File: config.mk
export PLATFORM = ihp-sg13g2
export DESIGN_NAME = range_scan_ctrl
export DESIGN_NICKNAME = d
export VERILOG_FILES = /design/src/rtl/range_scan_ctrl.sv
export SDC_FILE = /design/constraint.sdc
export NUM_CORES = 1
export LEC_CHECK = 0
export ABC_AREA = 1
export CORE_MARGIN = 20
export CORE_UTILIZATION = 50
export CTS_CLUSTER_SIZE = 4
export DETAILED_ROUTE_END_ITERATION = 12
export DONT_BUFFER_PORTS = 1
export PLACE_DENSITY = 0.8
export SLEW_MARGIN = 20
export SYNTH_ARGS = -nofsm -noshare
export SYNTH_HDL_FRONTEND = slang
export SYNTH_SLANG_ARGS = --single-unit
File: constraint.sdc
create_clock -name clk -period 2.8 [get_ports clk]
set_clock_uncertainty 0.15 [all_clocks]
set_input_delay 0.56 -clock clk [delete_from_list [all_inputs] [get_ports clk]]
set_output_delay 0.56 -clock clk [all_outputs]
set_load 0.1 [all_outputs]
File: src/rtl/range_scan_ctrl.sv
// Range-scan initiator: walks the local descriptor bank through an external combinational
// range evaluator and streams each matching cell out over a valid/ready port.
module range_scan_ctrl #(
  parameter int DATA_W  = 8,
  parameter int N_CELLS = 8,
  parameter int IDX_W   = 3
) (
  input  logic              clk,
  input  logic              rst_n,
  input  logic              cell_we,
  input  logic [IDX_W-1:0]  cell_addr,
  input  logic              cell_elt_def,
  input  logic              cell_is_meta,
  input  logic [DATA_W-1:0] cell_meta,
  input  logic              req_valid,
  output logic              req_ready,
  input  logic [DATA_W-1:0] req_handle,
  input  logic [DATA_W-1:0] req_low,
  input  logic [DATA_W-1:0] req_high,
  output logic [DATA_W-1:0] ev_handle,
  output logic [DATA_W-1:0] ev_low,
  output logic [DATA_W-1:0] ev_high,
  output logic              ev_elt_def,
  output logic              ev_is_meta,
  output logic [DATA_W-1:0] ev_meta,
  input  logic              ev_result_bool,
  input  logic [DATA_W-1:0] ev_result_value,
  output logic              out_valid,
  input  logic              out_ready,
  output logic [IDX_W-1:0]  out_index,
  output logic [DATA_W-1:0] out_value,
  output logic              busy,
  output logic              done,
  output logic [IDX_W:0]    match_count
);

  typedef enum logic [1:0] {IDLE, SCAN, EMIT, DONE} state_e;

  localparam logic [IDX_W-1:0] LAST_IDX = IDX_W'(N_CELLS - 1);

  state_e             state_q, state_d;
  logic [DATA_W-1:0]  handle_q, handle_d;
  logic [DATA_W-1:0]  low_q, low_d;
  logic [DATA_W-1:0]  high_q, high_d;
  logic [IDX_W-1:0]   idx_q, idx_d;
  logic [IDX_W:0]     cnt_q, cnt_d;
  logic [IDX_W-1:0]   outIndex_q, outIndex_d;
  logic [DATA_W-1:0]  outValue_q, outValue_d;
  logic [IDX_W:0]     matchCount_q, matchCount_d;

  logic               eltDef_q [N_CELLS];
  logic               isMeta_q [N_CELLS];
  logic [DATA_W-1:0]  meta_q   [N_CELLS];

  // Descriptor bank; only writable while no scan is in flight.
  always_ff @(posedge clk or negedge rst_n) begin
    if (!rst_n) begin
      for (int i = 0; i < N_CELLS; i++) begin
        eltDef_q[i] <= 1'b0;
        isMeta_q[i] <= 1'b0;
        meta_q[i]   <= '0;
      end
    end else if (cell_we && state_q == IDLE) begin
      eltDef_q[cell_addr] <= cell_elt_def;
      isMeta_q[cell_addr] <= cell_is_meta;
      meta_q[cell_addr]   <= cell_meta;
    end
  end

  always_ff @(posedge clk or negedge rst_n) begin
    if (!rst_n) begin
      state_q      <= IDLE;
      handle_q     <= '0;
      low_q        <= '0;
      high_q       <= '0;
      idx_q        <= '0;
      cnt_q        <= '0;
      outIndex_q   <= '0;
      outValue_q   <= '0;
      matchCount_q <= '0;
    end else begin
      state_q      <= state_d;
      handle_q     <= handle_d;
      low_q        <= low_d;
      high_q       <= high_d;
      idx_q        <= idx_d;
      cnt_q        <= cnt_d;
      outIndex_q   <= outIndex_d;
      outValue_q   <= outValue_d;
      matchCount_q <= matchCount_d;
    end
  end

  always_comb begin
    state_d      = state_q;
    handle_d     = handle_q;
    low_d        = low_q;
    high_d       = high_q;
    idx_d        = idx_q;
    cnt_d        = cnt_q;
    outIndex_d   = outIndex_q;
    outValue_d   = outValue_q;
    matchCount_d = matchCount_q;
    unique case (state_q)
      IDLE: begin
        if (req_valid) begin
          handle_d = req_handle;
          low_d    = req_low;
          high_d   = req_high;
          idx_d    = '0;
          cnt_d    = '0;
          state_d  = SCAN;
        end
      end
      SCAN: begin
        if (ev_result_bool) begin
          outIndex_d = idx_q;
          outValue_d = ev_result_value;
          cnt_d      = cnt_q + 1'b1;
          state_d    = EMIT;
        end else if (idx_q == LAST_IDX) begin
          state_d = DONE;
        end else begin
          idx_d = idx_q + 1'b1;
        end
      end
      EMIT: begin
        // The record is frozen here until downstream takes it.
        if (out_ready) begin
          if (idx_q == LAST_IDX) begin
            state_d = DONE;
          end else begin
            idx_d   = idx_q + 1'b1;
            state_d = SCAN;
          end
        end
      end
      DONE: begin
        matchCount_d = cnt_q;
        state_d      = IDLE;
      end
      default: state_d = IDLE;
    endcase
  end

  always_comb begin
    req_ready   = (state_q == IDLE) && rst_n;
    busy        = (state_q != IDLE);
    done        = (state_q == DONE);
    out_valid   = (state_q == EMIT);
    out_index   = outIndex_q;
    out_value   = outValue_q;
    match_count = matchCount_q;
    ev_handle   = handle_q;
    ev_low      = low_q;
    ev_high     = high_q;
    ev_elt_def  = eltDef_q[idx_q];
    ev_is_meta  = isMeta_q[idx_q];
    ev_meta     = meta_q[idx_q];
  end

endmodule

==> metrics, run 1 <==
status finished, violations left; violated checks fanout limit; NumNets Final 726; overall routing resource usage 0.0785; Seq/Total Area, Yosys 0.582; wirelength, routed 19,900 um; hpwl dp 14,500 um; synthesized net count 658; Vias 4,408; Crit path required time 2.09 ns; placed insts 624; clk buf depth 3; Max Slew Vio Count 0; Routability Congestion 0.518; YS warnings 1; CTS Sinks 128; DP Worst Slack 0.715 ns; residual DRC count 0; CTS tree built; I/O Pins 104; n_diodes 0; largest net degree at the start of global routing 130; Worst Path Arrival 1.76 ns; RSZ-0062 raised after global routing false; Setup WS post-layout 0.328 ns; max-fanout violation count 1; Finished Layout Cells 673; endpoint class of the critical path output port; Yosys reg bits 128; clock latency at the later pin of the worst-skew pair 0.37 ns; Vias per Instance 6.55; Cells on Worst Hold Path 1; critical path, cell by cell buf_1, inv_1, nor2_1, buf_1, o21ai_1, a21oi_1, nor2_1, nand2_1, buf_2; PD cells 769 nW/um^2; Routed Antenna Nets 0; Max transition margin 0.812; Fillers 1,063; end-of-flow core utilization 0.579; CP max stage delay 0.24 ns; Netlist cell types 21; die width 187 um; die span in y 187 um; Syn Inst Count 607; Power Total 9.35 mW; Synth Cell Area 10,800 sq um; worst r2r path cells 7; initial detailed-routing violation count 242; path type of the worst setup path flop to output port; setup repair bufs after CTS 0; Syn Area/Cell 17.7 sq um; FP Rows 38; crit start category flop; maxcap violations 0; Hold Path Sink cnt_q[3]; Worst VDD drop 13.3 mV; Setup TNS Final 0 ns; Area after DPL 10,700 sq um; Lkg Pwr 646 nW; fmax 405 MHz; Crit Path Max Fanout 6; Design Area, Final 12,200 sq um; clock slew at reported path FFs 0.02 ns; Starting Density 0.512; PostCTS Resize Cnt 0; layout cell share with drive strength beyond 1 0.123; synth-to-layout area growth 13.0%; initial antenna violation count 0; DR pass1 iterations 4; number of port buffers 0; # hold bufs at CTS 0; core area 21,000 sq um; Root Driver buf_8; first-pass GRT wire length 30,900 um; crit path max-delay cell type nor2_1; Tcrit/Tclk final 0.883; die area 34,900 sq um; cts bufs inserted 49; R2R setup slack 0.97 ns; Final min period 2.47 ns; hold wc startpoint cnt_q[3]; routed len/inst 29.6 um; Worst-Margin Slew 0.471 ns; H-Tree Depth 5; final hold violation count 0; global route overflow 0; n_taps 0; Final setup viols 0; HP Class flop to flop; worst r2r dst meta_q[33]; Reg-to-Reg Start state_q[1]; vias in the first global route 4,428; final hold slack 0.137 ns
==> critical path, delay by kind of cell (launching register included) <==
family / cells / cell delay, ns
and+or+nand+nor: 3 / 0.34
AOI/OAI and AO/OA: 2 / 0.16
DFF: 1 / 0.21
buffers and inverters: 4 / 0.69
==> layout make-up <==
type,instances,area (sq um),area share
Clock buffer,49,1500,0.124
Inverter,42,240,0.0197
Sequential cell,128,6270,0.515
Multi-Input combinational cell,398,3740,0.307
Timing Repair Buffer,56,423,0.0347
==> worst max-delay path by stage <==
stage / from / endpoint / slack [ns] / depth (start not counted)
after floorplan: rst_n / req_ready / 0.89 / 1
after global routing: idx_q[0] / ev_elt_def / 0.12 / 9
after detailed placement: idx_q[0] / ev_elt_def / 0.72 / 9
after CTS: idx_q[0] / ev_elt_def / 0.32 / 9
after global placement: idx_q[0] / ev_meta[6] / 0.77 / 9
final: idx_q[0] / ev_elt_def / 0.33 / 9
==> per-layer routing <==
metal	GRT usage	wire length, um
Metal3	0.125	9270
Metal2	0.197	10300
Metal5	0	8
Metal4	0	342
==> cells by family (layout without fill, tap and decap cells) <==
logic type	count (synthesis)	in the layout	synth area share
flops	128	128	0.582
compound gates	148	148	0.125
mux	36	36	0.0606
buf+inv	81	147	0.0712
simple gates	214	214	0.161
==> registers in the layout, indices dropped and copies added (netlist names) <==
name	count
out_value	8
eltDef_q	8
meta_q	64
idx_q	3
out_index	3
match_count	4
ev_handle	8
state_q	2
isMeta_q	8
ev_low	8
ev_high	8
cnt_q	4
==> cell usage after synthesis <==
cell type | instances | area, sq um
a21oi_1 | 22 | 200
buf_8 | 2 | 47.2
o21ai_1 | 123 | 1120
a22oi_1 | 3 | 32.5
buf_4 | 22 | 319
buf_16 | 1 | 45.4
nor3_1 | 3 | 27.2
mux2_1 | 36 | 653
inv_4 | 2 | 21.8
buf_1 | 6 | 43.5
nand3_1 | 23 | 209
nand2_2 | 20 | 218
nor2_1 | 32 | 232
nand2_1 | 106 | 769
inv_1 | 40 | 218
nor2b_2 | 1 | 12.7
buf_2 | 8 | 72.6
dfrbpq_1 | 128 | 6270
nand2b_1 | 23 | 209
nor2_2 | 2 | 21.8
nor2b_1 | 4 | 36.3
==> where the power goes <==
group          total, mW  internal, mW  switching, mW
logic               2.00         0.684           1.32
clock network       2.36          1.69          0.667
registers           4.99          3.68           1.32
==> cells in the final DEF, fill, tap and decap left out <==
cell type and instances:
inv_4 2, dfrbpq_1 128, nor2b_1 4, nand3_1 23, o21ai_1 123, inv_1 40
nor3_1 3, buf_16 16, nor2b_2 1, buf_8 33, a21oi_1 22, nor2_2 2
nand2_1 106, buf_2 9, nor2_1 32, nand2b_1 23, nand2_2 20, mux2_1 36
a22oi_1 3, buf_1 47
No activity file was read; power rests on OpenSTA's default activity.
==> run 2, diff against run 1 <==
--- a/config.mk
+++ b/config.mk
@@ -6,12 +6,14 @@
 export NUM_CORES = 1
 export LEC_CHECK = 0
 export ABC_AREA = 1
+export CORE_ASPECT_RATIO = 2
 export CORE_MARGIN = 20
 export CORE_UTILIZATION = 50
 export CTS_CLUSTER_SIZE = 4
 export DETAILED_ROUTE_END_ITERATION = 12
 export DONT_BUFFER_PORTS = 1
 export PLACE_DENSITY = 0.8
+export SKIP_CTS_REPAIR_TIMING = 1
 export SLEW_MARGIN = 20
 export SYNTH_ARGS = -nofsm -noshare
 export SYNTH_HDL_FRONTEND = slang
==> metrics, run 2 (synthesis gave the netlist of run 1 again) <==
max-fanout violation count 1 (unchanged); R2R setup slack 0.97 ns (about the same); maxcap violations 0 (unchanged); die span in y 248 um (+33%); commonest non-fill, non-tap cell in the layout dfrbpq_1; Lkg Pwr 652 nW (+0.96%); n_diodes 0 (unchanged); layout cell share with drive strength beyond 1 0.124 (+0.000184); Worst VDD drop 13.3 mV (+0.11%); path type of the worst setup path flop to output port; DR pass1 iterations 6 (+2); hold wc startpoint cnt_q[3]; gr busiest metal Metal2; end-of-flow core utilization 0.578 (-0.00134); grt Metal4 use 0.00584 (+0.00584); clock latency at the later pin of the worst-skew pair 0.37 ns (about the same); crit start category flop; I/O Pins 104 (unchanged); CTS tree built; clk buf depth 3 (unchanged); Design Area, Final 12,200 sq um (about the same); overall routing resource usage 0.0822 (+0.00367); largest reg by FF count meta_q; vias in the first global route 4,457 (+0.65%); number of port buffers 0 (unchanged); Fillers 1,064 (+0.094%); clock slew at reported path FFs 0.02 ns (about the same); status finished, violations left; RSZ-0062 raised after global routing false; endpoint class of the critical path output port; PD cells 770 nW/um^2 (+0.18%); Setup WS post-layout 0.359 ns (+0.0308 ns); Power Total 9.37 mW (+0.12%); most frequent cells in the layout 128 x dfrbpq_1, 123 x o21ai_1, 106 x nand2_1, 46 x buf_1, 40 x inv_1; DP Worst Slack 0.798 ns (+0.0830 ns); first-pass GRT wire length 32,200 um (+4.2%); cts bufs inserted 49 (unchanged); Root Driver buf_8; CTS Sinks 128 (unchanged); die area 35,600 sq um (+2.0%); core area 21,100 sq um (+0.17%); worst r2r dst meta_q[35]; global route overflow 0 (unchanged); Cells on Worst Hold Path 1 (unchanged); Starting Density 0.511 (-0.000883); violated checks fanout limit; max FFs per register 64 (unchanged); FP Rows 54 (+42%); Max Slew Vio Count 0 (unchanged); n_taps 0 (unchanged); Hold Path Sink cnt_q[3]; Metal3 global-route usage 0.113 (-0.0116); residual DRC count 0 (unchanged); Tcrit/Tclk final 0.872 (-0.0110); Worst Setup SP idx_q[2]; Max transition margin 0.811 (-0.00138); routed wl Metal3 8860 um (-4.4%); fmax 410 MHz (+1.3%); Vias per Instance 6.85 (+4.6%); die width 144 um (-23%); Reg-to-Reg Start state_q[1]; Metal2 Track Usage GR 0.221 (+0.0233); final hold violation count 0 (unchanged); wirelength, routed 21,200 um (+6.1%); Worst Path Arrival 1.73 ns (-0.03 ns); Vias 4,603 (+4.4%); Final min period 2.44 ns (-0.0308 ns); Final setup viols 0 (unchanged); Area after DPL 10,700 sq um (about the same); H-Tree Depth 5 (unchanged); Setup TNS Final 0 ns (unchanged); Metal2 WL 10,900 um (+6.0%); worst r2r path cells 7 (unchanged); NumNets Final 725 (-0.14%); initial detailed-routing violation count 296 (+22%); Seq. cell area 6270 sq um (unchanged); Multi-input gate area 3740 sq um (unchanged); placed insts 623 (-0.16%); Routability Congestion 0.497 (-4.1%); synth-to-layout area growth 12.9% (about the same); hpwl dp 15,500 um (+6.4%); HP Class flop to flop; routed wl Metal4 1360 um (+300%); Routed Antenna Nets 0 (unchanged); Worst-Margin Slew 0.475 ns (+0.00345 ns); largest net degree at the start of global routing 130 (unchanged); initial antenna violation count 0 (unchanged); Finished Layout Cells 672 (-0.15%); Crit path required time 2.09 ns (about the same); Crit Path Max Fanout 7 (+1); final hold slack 0.132 ns (-0.00427 ns); routed len/inst 31.5 um (+6.3%)
==> run 2: changes by cell type in the layout (fill, tap and decap cells not counted) <==
cell   change
buf_1      -1
==> run 2: layout make-up <==
class / instances / share of cell area
Sequential cell: 128 / 0.515
Multi-Input combinational cell: 398 / 0.307
Clock buffer: 49 / 0.124
Timing Repair Buffer: 55 / 0.0342
Inverter: 42 / 0.0197
==> run 2: critical path: stages, from the launching register on <==
cell      delay (ns)
dfrbpq_1        0.27
buf_1           0.19
buf_1           0.17
buf_1           0.17
o21ai_1         0.10
o21ai_1         0.12
nand2_1         0.08
nand2_1         0.05
buf_2           0.22
==> run 2: per-layer routing <==
metal   vias up  share of wire
Metal3      199           0.42
Metal2     2169           0.52
Metal5        -       0.000047
Metal4        2          0.064
Metal1     2233              -
==> run 2: where the power goes <==
| part | total [mW] | internal, mW | switching, mW |
|---|---|---|---|
| Combinational | 2.01 | 0.681 | 1.33 |
| Sequential | 5.01 | 3.68 | 1.33 |
| Clock | 2.35 | 1.69 | 0.658 |
==> run 2: worst max path at each step <==
stage / endpoint / slack [ns]
global route: ev_meta[5] / 0.23
floorplan: req_ready / 0.89
detailed placement: ev_meta[1] / 0.80
finish: ev_meta[5] / 0.36
CTS: ev_meta[5] / 0.37
global placement: ev_meta[1] / 0.80
==> run 3, diff against run 2 <==
==> constraint.sdc (replaced) <==
create_clock -name clk -period 2.4 [get_ports clk]
set_clock_uncertainty 0.15 [all_clocks]
set_input_delay 0.48 -clock clk [delete_from_list [all_inputs] [get_ports clk]]
set_output_delay 0.48 -clock clk [all_outputs]
set_load 0.1 [all_outputs]
==> metrics, run 3 (synthesis gave the netlist of run 1 again) <==
status finished, violations left; violated checks fanout limit; sw power 3.93 mW (+18%); PD cells 906 nW/um^2 (+18%); Crit path required time 1.77 ns (-0.32 ns); critical path, cell by cell buf_1, buf_1, buf_1, o21ai_1, o21ai_1, nand2_1, nand2_1, buf_4; final hold violation count 0 (unchanged); final hold slack 0.0705 ns (-0.0619 ns); I/O Pins 104 (unchanged); n_diodes 0 (unchanged); Metal2 WL 11,200 um (+2.6%); Crit Path Max Fanout 7 (unchanged); Vias per Instance 7.00 (+2.1%); Crit path max-delay family buffers and inverters; max-fanout violation count 1 (unchanged); synth-to-layout area growth 13.6%; number of port buffers 0 (unchanged); cts bufs inserted 49 (unchanged); end-of-flow core utilization 0.581 (+0.00327); NumNets Final 724 (-0.14%); vias in the first global route 4,475 (+0.40%); highest metal used Metal5; Worst-Margin Slew 0.482 ns (+0.00783 ns); crit start category flop; endpoint class of the critical path output port; Starting Density 0.511 (unchanged); Routability Congestion 0.510 (+2.6%); fmax 443 MHz; Worst Path Arrival 1.63 ns (-0.10 ns); largest reg by FF count meta_q; placed insts 622 (-0.16%); n_taps 0 (unchanged); Vias 4,694 (+2.0%); overall routing resource usage 0.0845 (+0.00236); CTS Sinks 128 (unchanged); routed wl Metal3 8910 um (+0.59%); clk buf depth 3 (unchanged); commonest non-fill, non-tap cell in the layout dfrbpq_1; path type of the worst setup path flop to output port; first-pass GRT wire length 32,900 um (+2.1%); routed len/inst 32.5 um (+3.3%); crit path max-delay cell type dfrbpq_1; residual DRC count 0 (unchanged); Max transition margin 0.808 (-0.00312); CP max stage delay 0.26 ns (about the same); clock share of power 0.248 (-0.003); die span in y 248 um (unchanged); Routed Antenna Nets 0 (unchanged); Finished Layout Cells 671 (-0.15%); clock slew at reported path FFs 0.03 ns (about the same); die width 144 um (unchanged); Root Driver buf_8; hpwl dp 15,800 um (+2.2%); initial antenna violation count 0 (unchanged); CTS tree built; CP most frequent cell buf_1; FP Rows 54 (unchanged); Worst VDD drop 11.3 mV (-15%); core area 21,100 sq um (unchanged); layout cell share with drive strength beyond 1 0.128 (+0.00466); Sequential Power Share 0.529 (-0.006); clock latency at the later pin of the worst-skew pair 0.37 ns (about the same); Max Slew Vio Count 0 (unchanged); Buffers & Inverters on Critical Path 4 (unchanged); initial detailed-routing violation count 348 (+18%); HP Class primary input to async pin; Int Pwr 7.16 mW (+18%); DR pass1 iterations 5 (-1); global route overflow 0 (unchanged); maxcap violations 0 (unchanged); max FFs per register 64 (unchanged); die area 35,600 sq um (unchanged); Lkg Pwr 647 nW (-0.82%); wirelength, routed 21,800 um (+3.2%); Tcrit/Tclk final 0.941; most frequent cells in the layout 128 x dfrbpq_1, 123 x o21ai_1, 106 x nand2_1, 42 x buf_1, 40 x inv_1; sw frac 0.354 (about the same); routed wl Metal4 1640 um (+20%); H-Tree Depth 5 (unchanged); combinational power share 0.223 (+0.008); largest net degree at the start of global routing 130 (unchanged); Final min period 2.26 ns; Final setup viols 0 (unchanged)
==> run 3: cell count changes in the layout (fill, tap and decap cells not counted) <==
cell	before	now
buf_1	46	42
buf_2	9	4
buf_8	33	36
buf_4	0	5
==> run 3: area by class of cell <==
cell class                      instances  area [sq um]
Fill cell                            1070          8830
Sequential cell                       128          6270
Multi-Input combinational cell        398          3740
Clock buffer                           49          1500
Timing Repair Buffer                   54           484
Inverter                               42           240
==> run 3: worst register-to-register path, stage by stage (launching register included) <==
cell      delay (ns)
dfrbpq_1        0.24
nor2_2          0.14
inv_4           0.14
nor2b_2         0.18
nand3_1         0.43
buf_1           0.25
o21ai_1         0.13
==> run 3: power groups by stage <==
stage	Clock, mW	Combinational, mW	Sequential, mW
floorplan	0	1.99	5.65
global placement	0	2.37	5.84
detailed placement	0	2.42	5.88
CTS	2.77	2.46	5.87
global route	2.88	2.69	5.94
finish	2.75	2.47	5.86
==> run 3: routing by layer <==
metal / vias to the layer above / global-route usage
Metal4: 4 / 0.00571
Metal3: 210 / 0.117
Metal1: 2250 / -
Metal5: - / 0
Metal2: 2230 / 0.227
==> run 3: worst paths after layout <==
path | end | slack, ns | depth (start not counted) | from
max | ev_meta[5] | 0.14 | 8 | idx_q[2]
min | ev_high[7] | 0.07 | 0 | rst_n
max reg2reg | eltDef_q[3] | 0.62 | 6 | state_q[1]
min reg2reg | meta_q[59] | 0.14 | 2 | meta_q[59]
max in group asynchronous | meta_q[45] | 1.93 | 0 | rst_n
min in group clk | ev_high[0] | 0.10 | 1 | req_high[0]
==> run 3: per-stage QoR <==
stage	power, mW	setup TNS, ns	worst slack, ns	cell area [sq um]
floorplan	7.64	0	0.622	10800
finish	11.1	0	0.140	12200
global route	11.5	-0.00822	-0.00822	12200
detailed placement	8.31	0	0.528	10700
global placement	8.21	0	0.538	10700
CTS	11.1	0	0.113	12200
